[src/rtl/sram_port_master_pkg.sv]
// sram_port_master_pkg
//   Shared definitions for the SRAM port master slice: default bus widths,
//   the per-cycle SRAM operation encoding, the read pipeline depth and the
//   burst read FSM state codes (used only when SRAM_PORT_MASTER_BURST_EN
//   is defined).
package sram_port_master_pkg;

  localparam int DEF_ADDR_W = 10;
  localparam int DEF_DATA_W = 16;

  // Cycles from read acceptance to the RRSP_VALID strobe.
  localparam int READ_LAT = 2;

  typedef enum logic [1:0] {
    OP_IDLE = 2'd0,
    OP_WR   = 2'd1,
    OP_RD   = 2'd2
  } op_e;

  localparam logic [0:0] RD_IDLE  = 1'b0;
  localparam logic [0:0] RD_BURST = 1'b1;

endpackage

[src/rtl/sram_port_master_if.sv]
// sram_port_master_if
//   Bundles the request streams, the read response and the SRAM pins.
//   master modport : view of sram_port_master
//     in  WREQ_VALID/WREQ_ADDR/WREQ_DATA, RREQ_VALID/RREQ_ADDR[/RREQ_LEN], RDDATA
//     out WREQ_READY, RREQ_READY, RRSP_VALID/RRSP_DATA, CS_N/WR_N/WRADDR/RDADDR/WRDATA
//   slave modport  : view of the clients and the SRAM (directions reversed)
//   RREQ_LEN exists only when SRAM_PORT_MASTER_BURST_EN is defined.
interface sram_port_master_if
  import sram_port_master_pkg::*;
#(
  parameter int ADDR_W = DEF_ADDR_W,
  parameter int DATA_W = DEF_DATA_W
) ();

  logic              WREQ_VALID;
  logic              WREQ_READY;
  logic [ADDR_W-1:0] WREQ_ADDR;
  logic [DATA_W-1:0] WREQ_DATA;
  logic              RREQ_VALID;
  logic              RREQ_READY;
  logic [ADDR_W-1:0] RREQ_ADDR;
`ifdef SRAM_PORT_MASTER_BURST_EN
  logic [7:0]        RREQ_LEN;
`endif
  logic              RRSP_VALID;
  logic [DATA_W-1:0] RRSP_DATA;
  logic              CS_N;
  logic              WR_N;
  logic [ADDR_W-1:0] WRADDR;
  logic [ADDR_W-1:0] RDADDR;
  logic [DATA_W-1:0] WRDATA;
  logic [DATA_W-1:0] RDDATA;

  modport master (
`ifdef SRAM_PORT_MASTER_BURST_EN
    input  RREQ_LEN,
`endif
    input  WREQ_VALID, WREQ_ADDR, WREQ_DATA,
    input  RREQ_VALID, RREQ_ADDR,
    input  RDDATA,
    output WREQ_READY, RREQ_READY,
    output RRSP_VALID, RRSP_DATA,
    output CS_N, WR_N, WRADDR, RDADDR, WRDATA
  );

  modport slave (
`ifdef SRAM_PORT_MASTER_BURST_EN
    output RREQ_LEN,
`endif
    output WREQ_VALID, WREQ_ADDR, WREQ_DATA,
    output RREQ_VALID, RREQ_ADDR,
    output RDDATA,
    input  WREQ_READY, RREQ_READY,
    input  RRSP_VALID, RRSP_DATA,
    input  CS_N, WR_N, WRADDR, RDADDR, WRDATA
  );

endinterface

[src/rtl/sram_rr_arb.sv]
// sram_rr_arb
//   Two-requester round-robin arbiter (write side vs read side).
//   CLK, RST      : clock, synchronous active-high reset
//   req_w, req_r  : requests from the write and read sides
//   gnt_w, gnt_r  : combinational one-hot (or zero) grants
//   A single requester always wins; on contention the side that was not
//   granted most recently wins. Reset gives the write side priority.
module sram_rr_arb (
  input  logic CLK,
  input  logic RST,
  input  logic req_w,
  input  logic req_r,
  output logic gnt_w,
  output logic gnt_r
);

  // Set when the read side should win the next contended cycle.
  logic prio_rd;

  assign gnt_w = req_w && (!req_r || !prio_rd);
  assign gnt_r = req_r && (!req_w ||  prio_rd);

  // Priority moves only when something is actually granted.
  always_ff @(posedge CLK) begin
    if (RST) begin
      prio_rd <= 1'b0;
    end else if (gnt_w) begin
      prio_rd <= 1'b1;
    end else if (gnt_r) begin
      prio_rd <= 1'b0;
    end
  end

endmodule

[src/rtl/sram_port_master.sv]
// sram_port_master
//   Merges a pixel-write stream and a display-read stream onto a single-port
//   1K x 16 synchronous SRAM, at most one SRAM operation per cycle, and
//   returns read data with a valid strobe two cycles after acceptance.
//   CLK  : system clock, rising edge
//   RST  : synchronous active-high reset
//   bus  : sram_port_master_if.master (request streams, read response, SRAM pins)
//   Optional feature macro SRAM_PORT_MASTER_BURST_EN: adds RREQ_LEN; one read
//   request then issues RREQ_LEN+1 sequential reads with address wrap.
module sram_port_master
  import sram_port_master_pkg::*;
#(
  parameter int ADDR_W = DEF_ADDR_W,
  parameter int DATA_W = DEF_DATA_W
) (
  input  logic                 CLK,
  input  logic                 RST,
  sram_port_master_if.master   bus
);

  logic              req_r;
  logic              gnt_w;
  logic              gnt_r;
  logic [ADDR_W-1:0] rd_addr;
  op_e               op;
  logic [READ_LAT-1:0] rd_pend;

  sram_rr_arb u_arb (
    .CLK   (CLK),
    .RST   (RST),
    .req_w (bus.WREQ_VALID),
    .req_r (req_r),
    .gnt_w (gnt_w),
    .gnt_r (gnt_r)
  );

  assign bus.WREQ_READY = gnt_w;

`ifdef SRAM_PORT_MASTER_BURST_EN
  logic [0:0]        rd_state;
  logic [ADDR_W-1:0] burst_addr;
  logic [7:0]        beats_left;

  // During a burst the read side keeps requesting on its own and the
  // request port is closed; otherwise the client request passes through.
  always_comb begin
    req_r          = bus.RREQ_VALID;
    rd_addr        = bus.RREQ_ADDR;
    bus.RREQ_READY = gnt_r;
    if (rd_state == RD_BURST) begin
      req_r          = 1'b1;
      rd_addr        = burst_addr;
      bus.RREQ_READY = 1'b0;
    end
  end

  // The accepting grant issues beat 0; beats_left counts the beats still owed.
  always_ff @(posedge CLK) begin
    if (RST) begin
      rd_state   <= RD_IDLE;
      burst_addr <= '0;
      beats_left <= '0;
    end else begin
      case (rd_state)
        RD_IDLE: begin
          if (gnt_r && (bus.RREQ_LEN != 8'd0)) begin
            rd_state   <= RD_BURST;
            burst_addr <= bus.RREQ_ADDR + ADDR_W'(1);
            beats_left <= bus.RREQ_LEN;
          end
        end
        default: begin
          if (gnt_r) begin
            burst_addr <= burst_addr + ADDR_W'(1);
            beats_left <= beats_left - 8'd1;
            if (beats_left == 8'd1) begin
              rd_state <= RD_IDLE;
            end
          end
        end
      endcase
    end
  end
`else
  assign req_r          = bus.RREQ_VALID;
  assign rd_addr        = bus.RREQ_ADDR;
  assign bus.RREQ_READY = gnt_r;
`endif

  always_comb begin
    op = OP_IDLE;
    if (gnt_w) begin
      op = OP_WR;
    end else if (gnt_r) begin
      op = OP_RD;
    end
  end

  // SRAM pins are registered; addresses and write data hold when idle.
  always_ff @(posedge CLK) begin
    if (RST) begin
      bus.CS_N   <= 1'b1;
      bus.WR_N   <= 1'b1;
      bus.WRADDR <= '0;
      bus.RDADDR <= '0;
      bus.WRDATA <= '0;
    end else begin
      case (op)
        OP_WR: begin
          bus.CS_N   <= 1'b0;
          bus.WR_N   <= 1'b0;
          bus.WRADDR <= bus.WREQ_ADDR;
          bus.WRDATA <= bus.WREQ_DATA;
        end
        OP_RD: begin
          bus.CS_N   <= 1'b0;
          bus.WR_N   <= 1'b1;
          bus.RDADDR <= rd_addr;
        end
        default: begin
          bus.CS_N <= 1'b1;
          bus.WR_N <= 1'b1;
        end
      endcase
    end
  end

  // Stage 0 marks the cycle the read is on the pins, stage 1 the cycle the
  // SRAM's registered data is on RDDATA. Reset drops anything in flight.
  always_ff @(posedge CLK) begin
    if (RST) begin
      rd_pend <= '0;
    end else begin
      rd_pend <= {rd_pend[READ_LAT-2:0], (op == OP_RD)};
    end
  end

  assign bus.RRSP_VALID = rd_pend[READ_LAT-1];
  assign bus.RRSP_DATA  = rd_pend[READ_LAT-1] ? bus.RDDATA : '0;

endmodule

[src/flat_wrapper.sv]
// flat-port wrapper written by rule: the top's interface ports become plain ports
module sram_port_master_flat import sram_port_master_pkg::*;
#(
  parameter int ADDR_W = DEF_ADDR_W,
  parameter int DATA_W = DEF_DATA_W
)
  (CLK, RST, bus_WREQ_VALID, bus_WREQ_ADDR, bus_WREQ_DATA, bus_RREQ_VALID, bus_RREQ_ADDR, bus_RDDATA, bus_WREQ_READY, bus_RREQ_READY, bus_RRSP_VALID, bus_RRSP_DATA, bus_CS_N, bus_WR_N, bus_WRADDR, bus_RDADDR, bus_WRDATA);
  sram_port_master_if #(.ADDR_W(ADDR_W), .DATA_W(DATA_W)) bus_i ();
  input  logic CLK;
  input  logic RST;
  input wire logic [$bits(bus_i.WREQ_VALID)-1:0] bus_WREQ_VALID;
  input wire logic [$bits(bus_i.WREQ_ADDR)-1:0] bus_WREQ_ADDR;
  input wire logic [$bits(bus_i.WREQ_DATA)-1:0] bus_WREQ_DATA;
  input wire logic [$bits(bus_i.RREQ_VALID)-1:0] bus_RREQ_VALID;
  input wire logic [$bits(bus_i.RREQ_ADDR)-1:0] bus_RREQ_ADDR;
  input wire logic [$bits(bus_i.RDDATA)-1:0] bus_RDDATA;
  output wire logic [$bits(bus_i.WREQ_READY)-1:0] bus_WREQ_READY;
  output wire logic [$bits(bus_i.RREQ_READY)-1:0] bus_RREQ_READY;
  output wire logic [$bits(bus_i.RRSP_VALID)-1:0] bus_RRSP_VALID;
  output wire logic [$bits(bus_i.RRSP_DATA)-1:0] bus_RRSP_DATA;
  output wire logic [$bits(bus_i.CS_N)-1:0] bus_CS_N;
  output wire logic [$bits(bus_i.WR_N)-1:0] bus_WR_N;
  output wire logic [$bits(bus_i.WRADDR)-1:0] bus_WRADDR;
  output wire logic [$bits(bus_i.RDADDR)-1:0] bus_RDADDR;
  output wire logic [$bits(bus_i.WRDATA)-1:0] bus_WRDATA;
  assign bus_i.WREQ_VALID = bus_WREQ_VALID;
  assign bus_i.WREQ_ADDR = bus_WREQ_ADDR;
  assign bus_i.WREQ_DATA = bus_WREQ_DATA;
  assign bus_i.RREQ_VALID = bus_RREQ_VALID;
  assign bus_i.RREQ_ADDR = bus_RREQ_ADDR;
  assign bus_i.RDDATA = bus_RDDATA;
  assign bus_WREQ_READY = bus_i.WREQ_READY;
  assign bus_RREQ_READY = bus_i.RREQ_READY;
  assign bus_RRSP_VALID = bus_i.RRSP_VALID;
  assign bus_RRSP_DATA = bus_i.RRSP_DATA;
  assign bus_CS_N = bus_i.CS_N;
  assign bus_WR_N = bus_i.WR_N;
  assign bus_WRADDR = bus_i.WRADDR;
  assign bus_RDADDR = bus_i.RDADDR;
  assign bus_WRDATA = bus_i.WRDATA;
  sram_port_master #(.ADDR_W(ADDR_W), .DATA_W(DATA_W)) u_core (.CLK(CLK), .RST(RST), .bus(bus_i));
endmodule
[config.mk]
export PLATFORM = ihp-sg13g2
export DESIGN_NAME = sram_port_master_flat
export DESIGN_NICKNAME = d
export VERILOG_FILES = /design/src/rtl/sram_port_master_pkg.sv /design/src/rtl/sram_port_master_if.sv /design/src/rtl/sram_rr_arb.sv /design/src/rtl/sram_port_master.sv /design/src/flat_wrapper.sv
export SDC_FILE = /design/constraint.sdc
export NUM_CORES = 1
export LEC_CHECK = 0
export ABC_AREA = 1
export ABC_CLOCK_PERIOD_IN_PS = 1700
export BUFFER_PORTS_ARGS = -buffer_cell sg13g2_buf_2
export CELL_PAD_IN_SITES_DETAIL_PLACEMENT = 0
export CELL_PAD_IN_SITES_GLOBAL_PLACEMENT = 1
export CORE_UTILIZATION = 37
export DETAILED_ROUTE_END_ITERATION = 12
export GPL_TIMING_DRIVEN = 0
export PLACE_DENSITY = 0.95
export SLEW_MARGIN = 20
export SYNTH_ARGS = -nofsm -noshare
export SYNTH_HDL_FRONTEND = slang
export SYNTH_HIERARCHICAL = 1
export SYNTH_SLANG_ARGS = --single-unit
[constraint.sdc]
create_clock -name CLK -period 1.7 [get_ports CLK]
set_input_delay 0.255 -clock CLK [delete_from_list [all_inputs] [get_ports CLK]]
set_output_delay 0.255 -clock CLK [all_outputs]
set_load 0.1 [all_outputs]
[After elaboration in Yosys (flattened, before gate mapping)]
Cells that the tools add are included.
Cells by class
  reductions and logical operators: 9
  equality and inequality tests: 2
  multiplexer cells: 7
Operators with widths (number)
  $mux 16: 1
  $mux 1: 4
  $mux 2: 2
  $logic_not 1->1: 3
  $eq 2x1->1 const B: 1
  $eq 2x2->1 const B: 1
  $logic_and 1x1->1: 2
  $logic_or 1x1->1: 2
  $reduce_bool 2->1: 1
  $reduce_or 2->1: 1
Word-level totals
  word-level logic and storage cells: 25
  register bits: 41
  bits of input ports: 56

[Depth between registers and ports, before layout]
Gate-level depths: netlist of run 1.
  depth in word-level cells: 8
  gate-level depth with buffers: 9
  gate-level depth less buffers: 7

[Hierarchy]
The synthesis of run 1 kept the hierarchy.
Modules (own cells, without submodules)
  sram_port_master: cells each 221, area an instance 3356.6 um^2, instances 1
  sram_rr_arb: cells each 10, area an instance 125.2 um^2, instances 1

[Worst setup path after synthesis of run 1]
OpenSTA, ideal clock, no wires.
  path kind: input port to flip-flop
  start point: input port bus_RREQ_VALID
  end point: register, netlist name u_core/bus.RDADDR[0]
  setup slack: 3 ps
  library setup time: 118 ps
  path buffers: 0
  arrival time: 1579 ps
  cell stages on the path: 6
  path through: inv_1 -> o21ai_1 -> inv_1 -> nor2_2 -> nand2b_1 -> nor2b_1
Between the ends
  elaborated cells on any way between the ends: 7
RTL lines
  start, declared: RTL line flat_wrapper.sv:14  | input wire logic [$bits(bus_i.RREQ_VALID)-1:0] bus_RREQ_VALID;
  $logic_and 1x1->1: RTL line sram_rr_arb.sv:21  | assign gnt_r = req_r && (!req_w || prio_rd);
  net bus_RREQ_READY: RTL line flat_wrapper.sv:18  | output wire logic [$bits(bus_i.RREQ_READY)-1:0] bus_RREQ_READY;
  $mux 2: RTL line sram_port_master.sv:94  | end else if (gnt_r) begin
  $mux 2: RTL line sram_port_master.sv:92  | if (gnt_w) begin
  $eq 2x2->1: RTL line sram_port_master.sv:108  | case (op)
The timed path passes the listed nets, and every way through them passes these cells.
A chain may end at the register's enable or synchronous reset.

[Worst setup path in the final report of run 1]
  start point: register u_core.rd_pend[1]
  end point: output port bus_RRSP_DATA[7]
Between the ends
  cells in the longest elaborated chain, start to end: 1
RTL lines
  start, declared: RTL line sram_port_master.sv:26  | logic [READ_LAT-1:0] rd_pend;
  start signal, assigned: RTL line sram_port_master.sv:134  | rd_pend <= {rd_pend[READ_LAT-2:0], (op == OP_RD)};
  $mux 16: RTL line sram_port_master.sv:139  | assign bus.RRSP_DATA = rd_pend[READ_LAT-1] ? bus.RDDATA : '0;
  end, declared: RTL line flat_wrapper.sv:20  | output wire logic [$bits(bus_i.RRSP_DATA)-1:0] bus_RRSP_DATA;
No other way between the ends.

==> metrics, run 1 <==
status complete, no violations; arrival time worst endpoint 1.08 ns; library cells used by synthesis 19; n_taps 0; Max stage delay cell, worst path dfrbpq_1; Sequential Area 2010 µm²; post-cts resize count 0; xor and xnor area share after synthesis 0; Final nets 462; pwr dens 464 nW/µm²; mean post-synth cell area around 15 µm²; Internal roughly 1.7 mW; logic gate share of total power 0.216; Crit path required time 1.44 ns; Buffers & Inverters on Critical Path 4; GP Congestion ~0.53; diode count 0; IO Pins 113; post-CTS setup buffer count 0; DR WL/cell 20.0 µm; Routed Antenna Nets 0; reg2reg start u_core/u_arb/prio_rd$_SDFFE_PP0P_; H-tree depth 3; Synth area leaders dfrbpq_1 58%, inv_1 8.4%, nand2_1 7.7%; drt pass-1 iters 4; simple-gate share of the synthesized area 0.161; Worst slew margin 0.899; core area 9120 µm²; initial cell density of the core 0.382; sequential share of the synthesized area 0.577; Post-route DRC 0; RSZ-0062 raised after global routing false; CP Class register to output port; Worst setup EP type output port; DIE HEIGHT approximately 130 µm; MaxCap Viol Count 0; gr usage total 0.0660; CP cell instances buf_1, buf_1, nand2_1, inv_1, buf_2; CTS tree built; critical path peak fanout 8; Hold WC Path Type input port to register; Multi-input gate area between 1000 and 1500 µm²; filler-free cell count of the finished design a little over 400; initial antenna violation count 0; Metal2 wire length 4.43 mm; post-detail-place hpwl 6.87 mm; die area 17,400 µm²; Post-synth top cells 54 x inv_1, 41 x dfrbpq_1, 37 x nand2_1, 27 x o21ai_1, 25 x a21oi_1; leakage power 276 nW; Fill cells 559; Clk pwr share 0.185; Chip Width 132 µm; Post-Synthesis Cells 231; row cnt 25; area added between synthesis and finish 44.9%; vias in the first global route 1,879; share of layout cells above drive strength 1 0.331; max-fanout violation count 0; DP Cell Count 395; Hold Crit Start RST; Sw Pwr 629 µW; global-route wire length before repair 12.5 mm; Max Fclk approximately 0.75 GHz; share of the synthesized area in the top cell type 0.577; fin worst setup slack 0.362 ns; clock insertion delay at the later pin of the skew report 0.23 ns; fin util 0.553; Reg clk slew, reported paths 0.04 ns; sequential share of power 0.599; Metal4 WL 58 µm; dominant synthesized flop cell dfrbpq_1; GRT Residual Overflow 0; Slew Limit Fails 0; Clock Skew 0.00357 ns; Root Driver buf_4; final hold vios 0; Routed Metal3 length 3.75 mm; synthesis warning total 5; cell repeated most along the worst path buf_1; I/O Buffers 112; clk sinks 41; cts hold-fix bufs 0; Largest delay share family, worst path buffers and inverters; post-synthesis mux area share 0; post-DR vias/cell 4.40; Compound-Gate Fraction of Synth Area 0.135; Max Buffers Root-to-Sink 2; Synth area leader dfrbpq_1; CP max stage delay 0.25 ns; Critical Path Source Type register; number of CTS-inserted buffers 9; total negative slack 0 ns; Peak VDD IR 6140 µV; WL final 8.24 mm; final setup fails 0; worst slew pin tran 0.253 ns; Critical Path Start u_core/rd_pend[1]$_SDFF_PP0_; pin count of the biggest net entering global routing 9; hold slack 0.191 ns; Switching Share 0.268; Final Critical Period 1.34 ns; combinational family with the most area after synthesis simple AND/OR/NAND/NOR gates; pre-CTS WS 0.292 ns; Post-Synthesis Cell Area between 3000 and 4000 µm²; vias post-DR 1,808; period utilization 0.787; DRT iter0 DRCs 74; Yosys reg bits 41; count leader, synth inv_1
-- logic make-up (layout without fill, tap and decap cells) --
group,Yosys count,after routing
AOI/OAI and AO/OA,52,52
buffers and inverters,67,208
DFF,41,41
other,2,41
and+or+nand+nor,69,69
-- worst reg2reg max path: stages, from the launching register on --
cell	delay, ns
dfrbpq_1	0.19
nand2_2	0.05
and2_1	0.12
buf_8	0.09
buf_1	0.18
buf_2	0.14
buf_1	0.17
o21ai_1	0.11
a21oi_1	0.09
-- power groups by stage --
stage / clock (mW) / combinational [mW] / sequential, mW
floorplan: 0 / 0.139 / 1.65
global placement: 0 / 0.496 / 1.42
CTS: 0.453 / 0.508 / 1.40
finish: 0.434 / 0.505 / 1.40
global route: 0.491 / 0.536 / 1.41
detailed placement: 0 / 0.506 / 1.42
-- metrics by stage --
stage	power (mW)	area, µm²
after floorplan	1.79	3760
after global placement	1.91	4780
after detailed placement	1.93	4880
after CTS	2.36	5040
after global routing	2.43	5040
final	2.34	5040
-- flip-flops by register name (all words and copies together), names as in the netlist --
register	flops
u_core/u_arb/prio_rd	1
u_core/bus.RDADDR	10
u_core/bus.WRDATA	16
u_core/bus.WRADDR	10
u_core/bus.WR_N	1
u_core/rd_pend	2
u_core/bus.CS_N	1
-- layer usage --
layer | GRT usage | vias to the layer above | share of wire
Metal1 | - | 1039 | -
Metal2 | 0.167 | 757 | 0.54
Metal4 | 0 | 0 | 0.0070
Metal3 | 0.105 | 12 | 0.46
Metal5 | 0 | - | 0
-- layout make-up --
cell class | instances | area share
sequential | 41 | 0.398
timing repair buffer | 125 | 0.220
multi-input combinational | 121 | 0.205
inverter | 56 | 0.0619
tie | 41 | 0.0590
clock buffer | 9 | 0.0259
buffer | 11 | 0.0227
clock inverter | 7 | 0.00755
-- worst paths after layout --
path,to,slack [ns],depth (start not counted)
setup / recovery,bus_RRSP_DATA[7],0.36,5
hold reg to reg,u_core/rd_pend[1]$_SDFF_PP0_,0.26,1
setup reg to reg,u_core/bus.WRADDR[6]$_SDFFE_PP0P_,0.43,8
hold / removal,u_core/rd_pend[1]$_SDFF_PP0_,0.19,2
-- placed cells by master, fill, tap and decap left out, drive strengths merged --
cell type,n
dfrbpq,41
a21oi,25
nand2,40
and2,1
nor2,6
nor2b,11
nand2b,10
tiehi,41
o21ai,27
inv,63
nor3,1
buf,145
(Power assumes the default switching activity.)
==> inputs of run 2 (changes only) <==
--- a/config.mk
+++ b/config.mk
@@ -5,15 +5,15 @@
 export SDC_FILE = /design/constraint.sdc
 export NUM_CORES = 1
 export LEC_CHECK = 0
-export ABC_AREA = 1
-export ABC_CLOCK_PERIOD_IN_PS = 1700
+export ABC_AREA = 0
+export ABC_CLOCK_PERIOD_IN_PS = 1300
 export BUFFER_PORTS_ARGS = -buffer_cell sg13g2_buf_2
 export CELL_PAD_IN_SITES_DETAIL_PLACEMENT = 0
 export CELL_PAD_IN_SITES_GLOBAL_PLACEMENT = 1
-export CORE_UTILIZATION = 37
+export CORE_UTILIZATION = 35
 export DETAILED_ROUTE_END_ITERATION = 12
 export GPL_TIMING_DRIVEN = 0
-export PLACE_DENSITY = 0.95
+export PLACE_DENSITY = 0.91
 export SLEW_MARGIN = 20
 export SYNTH_ARGS = -nofsm -noshare
 export SYNTH_HDL_FRONTEND = slang
==> constraint.sdc (replaced) <==
create_clock -name CLK -period 1.3 [get_ports CLK]
set_input_delay 0.195 -clock CLK [delete_from_list [all_inputs] [get_ports CLK]]
set_output_delay 0.195 -clock CLK [all_outputs]
set_load 0.1 [all_outputs]
==> run 2 against run 1 <==
  * Synthesized area down 0.94%
  * Combinational power up 9.5%
  * First-iteration DRC count up 16%
  * Non-clock buffer count up 2
  * Critical path depth up 3
  * Clock-buffer cell count unchanged
  * Routed wire length up 2.0%
  * Cell count down 9.5%
  * Synthesized cell count down 17%
  * Largest cell class unchanged
  * Largest power group unchanged
==> metrics, run 2 <==
Critical Path Start u_core/u_arb/prio_rd$_SDFFE_PP0P_; Post-Synthesis Cell Area 3450 µm²; Final Critical Period 1.21 ns; pre-CTS WS -0.102 ns; gr usage total 0.0634; Hold Crit Start RST; Post-route DRC 0; Post-synth top cells 41 x dfrbpq_1, 27 x nand2_1, 27 x nand2b_1, 26 x a21oi_1, 22 x nor2b_1; I/O Buffers 112; largest registers u_core/bus.WRDATA: 16 flops, u_core/bus.RDADDR: 10 flops, u_core/bus.WRADDR: 10 flops; Clock Skew 0.00280 ns; library cells used by synthesis 17; dominant synthesized flop cell dfrbpq_1; Hold WC Path Type input port to register; clk sinks 41; Max stage delay cell, worst path dfrbpq_1; mean post-synth cell area 18.0 µm²; status complete, no violations; simple-gate share of the synthesized area 0.247; final setup fails 0; Critical Path Source Type register; arrival time worst endpoint ~1.3 ns; reg2reg start u_core/u_arb/prio_rd$_SDFFE_PP0P_; Largest delay share family, worst path buffers and inverters; GP Congestion a little under 0.5; Reg clk slew, reported paths 0.04 ns; Crit path required time 1.41 ns; critical path peak fanout 8; Root Driver buf_4; vias in the first global route 1,875; initial cell density of the core 0.369; sequential share of the synthesized area 0.582; most common cell after layout, fill and taps aside buf_2; GRT Residual Overflow 0; Yosys reg bits 41; pwr dens between 500 and 600 nW/µm²; DRT iter0 DRCs 86; xor and xnor area share after synthesis 0; count leader, synth dfrbpq_1; clock insertion delay at the later pin of the skew report 0.22 ns; worst slew pin tran 0.227 ns; Peak VDD IR 5670 µV; post-DR vias/cell 4.58; Chip Width 134 µm; pin count of the biggest net entering global routing 9; diode count 0; cts hold-fix bufs 0; DIE HEIGHT 134 µm; R2R Setup Slk 0.09 ns; most frequent cells in the layout 117 x buf_2, 41 x tiehi, 40 x dfrbpq_1; Post-Synthesis Cells 192; combinational family with the most area after synthesis simple AND/OR/NAND/NOR gates; MaxCap Viol Count 0; CP Class register to register; FF-to-FF path depth 8; post-synthesis mux area share 0.0526; final hold vios 0; global-route wire length before repair 12.4 mm; share of the synthesized area in the top cell type 0.582; Max Fclk about 0.83 GHz; DR WL/cell 22.6 µm; IO Pins 113; Slew Limit Fails 0; Worst slew margin 0.909; Compound-Gate Fraction of Synth Area 0.0710; Largest Register u_core/bus.WRDATA; reg-to-reg endpoint u_core/bus.RDADDR[7]$_SDFFE_PP0P_; max reg flops 16; die area 18,000 µm²; area added between synthesis and finish 46.9%; Final nets approximately 420; crit path to u_core/bus.RDADDR[7]$_SDFFE_PP0P_; n_taps 0; Synth area leaders dfrbpq_1 58%, nand2b_1 7.1%, a21oi_1 6.8%; CTS tree built; drt pass-1 iters 4; Max Buffers Root-to-Sink 2; H-tree depth 3; vias post-DR 1,704; CP max stage delay ~0.21 ns; RSZ-0062 raised after global routing false; fin worst setup slack 0.0900 ns; leakage power 290 nW; synthesis warning total 5; row cnt 25; period utilization 0.931; Synth area leader dfrbpq_1; cell depth of the worst setup path 8; number of CTS-inserted buffers 9; CP cell instances and2_2, nor2b_2, buf_8, buf_2, nor2b_2, buf_8, buf_2, mux2_1; max-fanout violation count 0; post-detail-place hpwl 6.88 mm; initial antenna violation count 0; WL final 8.40 mm; Worst setup EP type register; Routed Antenna Nets 0; Buffers & Inverters on Critical Path 4; core area a little over 9000 µm²; hold slack 0.121 ns; share of layout cells above drive strength 1 0.379
run 2: changes by cell type after synthesis, moves of 3 or more:
| cell | previous run | this run |
|---|---|---|
| nor2b_1 | 11 | 22 |
| mux2_1 | 0 | 10 |
| buf_2 | 6 | 9 |
| inv_1 | 54 | 1 |
| o21ai_1 | 27 | 1 |
| nand2b_1 | 10 | 27 |
| nor2_1 | 4 | 1 |
| and2_1 | 1 | 18 |
| nand2_2 | 3 | 0 |
| nand2_1 | 37 | 27 |
run 2: where the power goes:
part	switching, mW	internal [mW]	total, mW
logic	0.379	0.174	0.553
registers	0.0204	1.78	1.80
clock network	0.293	0.271	0.564
total	0.692	2.22	2.92
run 2: routing by layer:
layer	track usage	routed length [µm]	part of all wire
Metal2	0.151	4520	0.54
Metal5	0	0	0
Metal3	0.107	3850	0.46
Metal4	0	33	0.0039
run 2: worst min path at each step:
stage	to	slack (ns)	cells past startpoint
final	u_core/u_arb/prio_rd$_SDFFE_PP0P_	0.12	2
after global routing	u_core/u_arb/prio_rd$_SDFFE_PP0P_	0.10	2
after CTS	u_core/u_arb/prio_rd$_SDFFE_PP0P_	0.11	2
after detailed placement	u_core/rd_pend[1]$_SDFF_PP0_	0.25	1
after global placement	u_core/rd_pend[1]$_SDFF_PP0_	0.25	1
after floorplan	u_core/rd_pend[1]$_SDFF_PP0_	0.25	1
run 2: logic make-up (layout without fill, tap and decap cells):
kind of cell / after synthesis / count (layout)
multiplexers: 10 / 10
flip-flops: 41 / 41
other: 2 / 41
AND/OR/NAND/NOR: 98 / 98
AO/OA/AOI/OAI: 27 / 27
buffers and inverters: 14 / 155
run 2: layout make-up:
| cell class | count | area, µm² |
|---|---|---|
| Sequential cell | 41 | 2010 |
| Fill cell | 566 | 4280 |
| Clock buffer | 9 | 131 |
| Clock inverter | 7 | 38.1 |
| Tie cell | 41 | 298 |
| Timing Repair Buffer | 125 | 1160 |
| Multi-Input combinational cell | 135 | 1280 |
| Inverter | 1 | 5.44 |
| Buffer | 13 | 143 |
run 2: repair_timing:
item	CTS	global route
endpoints found under the setup margin	8	35
resized for setup	1	12
cloned	0	0
setup buffers	0	0
run 2: through the flow:
stage	cells	util	total power [mW]	cell area, µm²	TNS [ns]
floorplan	231	-	2.22	3740	0
global placement	343	0.509	2.36	4750	0
detailed placement	356	0.519	2.37	4850	-0.811
CTS	372	0.537	2.94	5020	0
global route	372	0.542	3.03	5070	0
finish	372	0.542	2.92	5070	0
==> inputs of run 3 (changes only) <==
--- a/config.mk
+++ b/config.mk
@@ -13,7 +13,8 @@
 export CORE_UTILIZATION = 35
 export DETAILED_ROUTE_END_ITERATION = 12
 export GPL_TIMING_DRIVEN = 0
-export PLACE_DENSITY = 0.91
+export MAX_ROUTING_LAYER = Metal4
+export PLACE_DENSITY_LB_ADDON = 0.1
 export SLEW_MARGIN = 20
 export SYNTH_ARGS = -nofsm -noshare
 export SYNTH_HDL_FRONTEND = slang
==> run 3 against run 2 <==
  * Clock-buffer cell count unchanged
  * Register-to-register slack better by 0.03 ns
  * Critical path depth unchanged
  * First-iteration DRC count down 34%
  * Worst hold slack worse by 0.0056 ns
  * Sequential share of layout area about the same
  * Utilization unchanged
  * Design area unchanged
  * Non-clock buffer count unchanged
  * Sequential power about the same
==> metrics, run 3 (synthesis results as in run 2) <==
Metal4 WL 21 µm; DIE HEIGHT 134 µm; Max stage delay cell, worst path dfrbpq_1; Final Critical Period 1.18 ns; fin util 0.542; GRT Residual Overflow 0; most common cell after layout, fill and taps aside buf_2; Max Buffers Root-to-Sink 2; clk sinks 41; I/O Buffers 112; row cnt 25; critical path peak fanout 8; IO Pins between 100 and 150; Crit path required time 1.41 ns; period utilization 0.909; pre-CTS WS -0.0860 ns; area added between synthesis and finish 46.9%; die area 18,000 µm²; pwr dens between 500 and 600 nW/µm²; most frequent cells in the layout 118 x buf_2, 41 x dfrbpq_1, 41 x tiehi; fin worst setup slack ~0.12 ns; status complete, no violations; Final nets 423; global-route wire length before repair ~13 mm; Largest delay share family, worst path buffers and inverters; CP cell instances and2_2, nor2b_2, buf_8, buf_2, nor2b_2, buf_8, buf_2, mux2_1; Hold WC Path Type input port to register; overall power a little under 3 mW; final hold vios 0; Peak VDD IR 3700 µV; gr usage total 0.0899; GP Congestion roughly 0.63; Routed Metal3 length 4.02 mm; Reg clk slew, reported paths 0.04 ns; MaxCap Viol Count 0; RSZ-0062 raised after global routing false; Max Fclk about 0.85 GHz; Critical Path Source Type register; leakage power 293 nW; top layer reached by signal wires Metal4; Buffers & Inverters on Critical Path 4; share of layout cells above drive strength 1 0.379; pin count of the biggest net entering global routing 9; Chip Width 134 µm; arrival time worst endpoint 1.29 ns; initial antenna violation count 0; Worst setup EP type register; Slew Limit Fails 0; drt pass-1 iters 4; number of CTS-inserted buffers 9; diode count 0; Root Driver buf_4; Clock Skew 0.00454 ns; CTS tree built; final setup fails 0; n_taps 0; Routed Antenna Nets 0; core area 9340 µm²; worst slew pin tran 0.227 ns; initial cell density of the core 0.369; cts hold-fix bufs 0; CP Class register to register; Largest Register u_core/bus.WRDATA; CP max stage delay 0.20 ns; post-detail-place hpwl 6.92 mm; post-DR vias/cell 4.44; Worst slew margin 0.910; Metal2 wire length 4.40 mm; max-fanout violation count 0; H-tree depth 3; clock insertion delay at the later pin of the skew report 0.23 ns; max reg flops 16; DRT iter0 DRCs 57; WL final 8.44 mm; largest registers u_core/bus.WRDATA: 16 flops, u_core/bus.RDADDR: 10 flops, u_core/bus.WRADDR: 10 flops; DR WL/cell 22.7 µm; vias in the first global route roughly 1.9k; Post-route DRC 0; vias post-DR 1,653
-- run 3: changes by cell type in the layout (fill, tap and decap cells not counted) --
| cell | previous run | this run |
|---|---|---|
| dfrbpq_1 | 40 | 41 |
| buf_2 | 117 | 118 |
| buf_1 | 11 | 10 |
| dfrbpq_2 | 1 | 0 |
-- run 3: what timing repair did --
item | CTS | global route
endpoints found under the setup margin | 8 | 28
setup buffers | 0 | 0
gates cloned | 0 | 0
resized for setup | 1 | 12
-- run 3: metal layers --
| metal | GRT usage | up-vias |
|---|---|---|
| Metal1 | - | 956 |
| Metal2 | 0.154 | 689 |
| Metal3 | 0.110 | 8 |
| Metal4 | 0 | 0 |
| Metal5 | - | - |
-- run 3: cell type report --
| type | count | area [µm²] |
|---|---|---|
| Clock buffer | 9 | 131 |
| Clock inverter | 7 | 38.1 |
| Buffer | 13 | 143 |
| Timing Repair Buffer | 125 | 1160 |
| Fill cell | 556 | 4280 |
| Tie cell | 41 | 298 |
| Inverter | 1 | 5.44 |
| Multi-Input combinational cell | 135 | 1280 |
| Sequential cell | 41 | 2010 |
-- run 3: per-stage QoR --
stage / cell area [µm²] / std cells / TNS (ns) / hold WS [ns]
finish: 5070 / 372 / 0 / 0.115
global route: 5070 / 372 / 0 / 0.102
CTS: 5020 / 372 / 0 / 0.105
detailed placement: 4850 / 356 / -0.659 / 0.250
global placement: 4750 / 343 / 0 / 0.253
floorplan: 3740 / 231 / 0 / 0.246
-- run 3: final timing paths --
check | start | cells after the start | endpoint | slack (ns)
setup / recovery | u_core/u_arb/prio_rd$_SDFFE_PP0P_ | 8 | u_core/bus.RDADDR[2]$_SDFFE_PP0P_ | 0.12
setup reg to reg | u_core/u_arb/prio_rd$_SDFFE_PP0P_ | 8 | u_core/bus.RDADDR[2]$_SDFFE_PP0P_ | 0.12
hold reg to reg | u_core/rd_pend[0]$_SDFF_PP0_ | 1 | u_core/rd_pend[1]$_SDFF_PP0_ | 0.26
hold / removal | RST | 2 | u_core/u_arb/prio_rd$_SDFFE_PP0P_ | 0.12
-- run 3: report_power, final --
| part | switching [mW] | internal, mW | total (mW) |
|---|---|---|---|
| clock | 0.298 | 0.270 | 0.568 |
| combinational | 0.378 | 0.174 | 0.552 |
| sequential | 0.0202 | 1.78 | 1.80 |
| total | 0.696 | 2.22 | 2.92 |
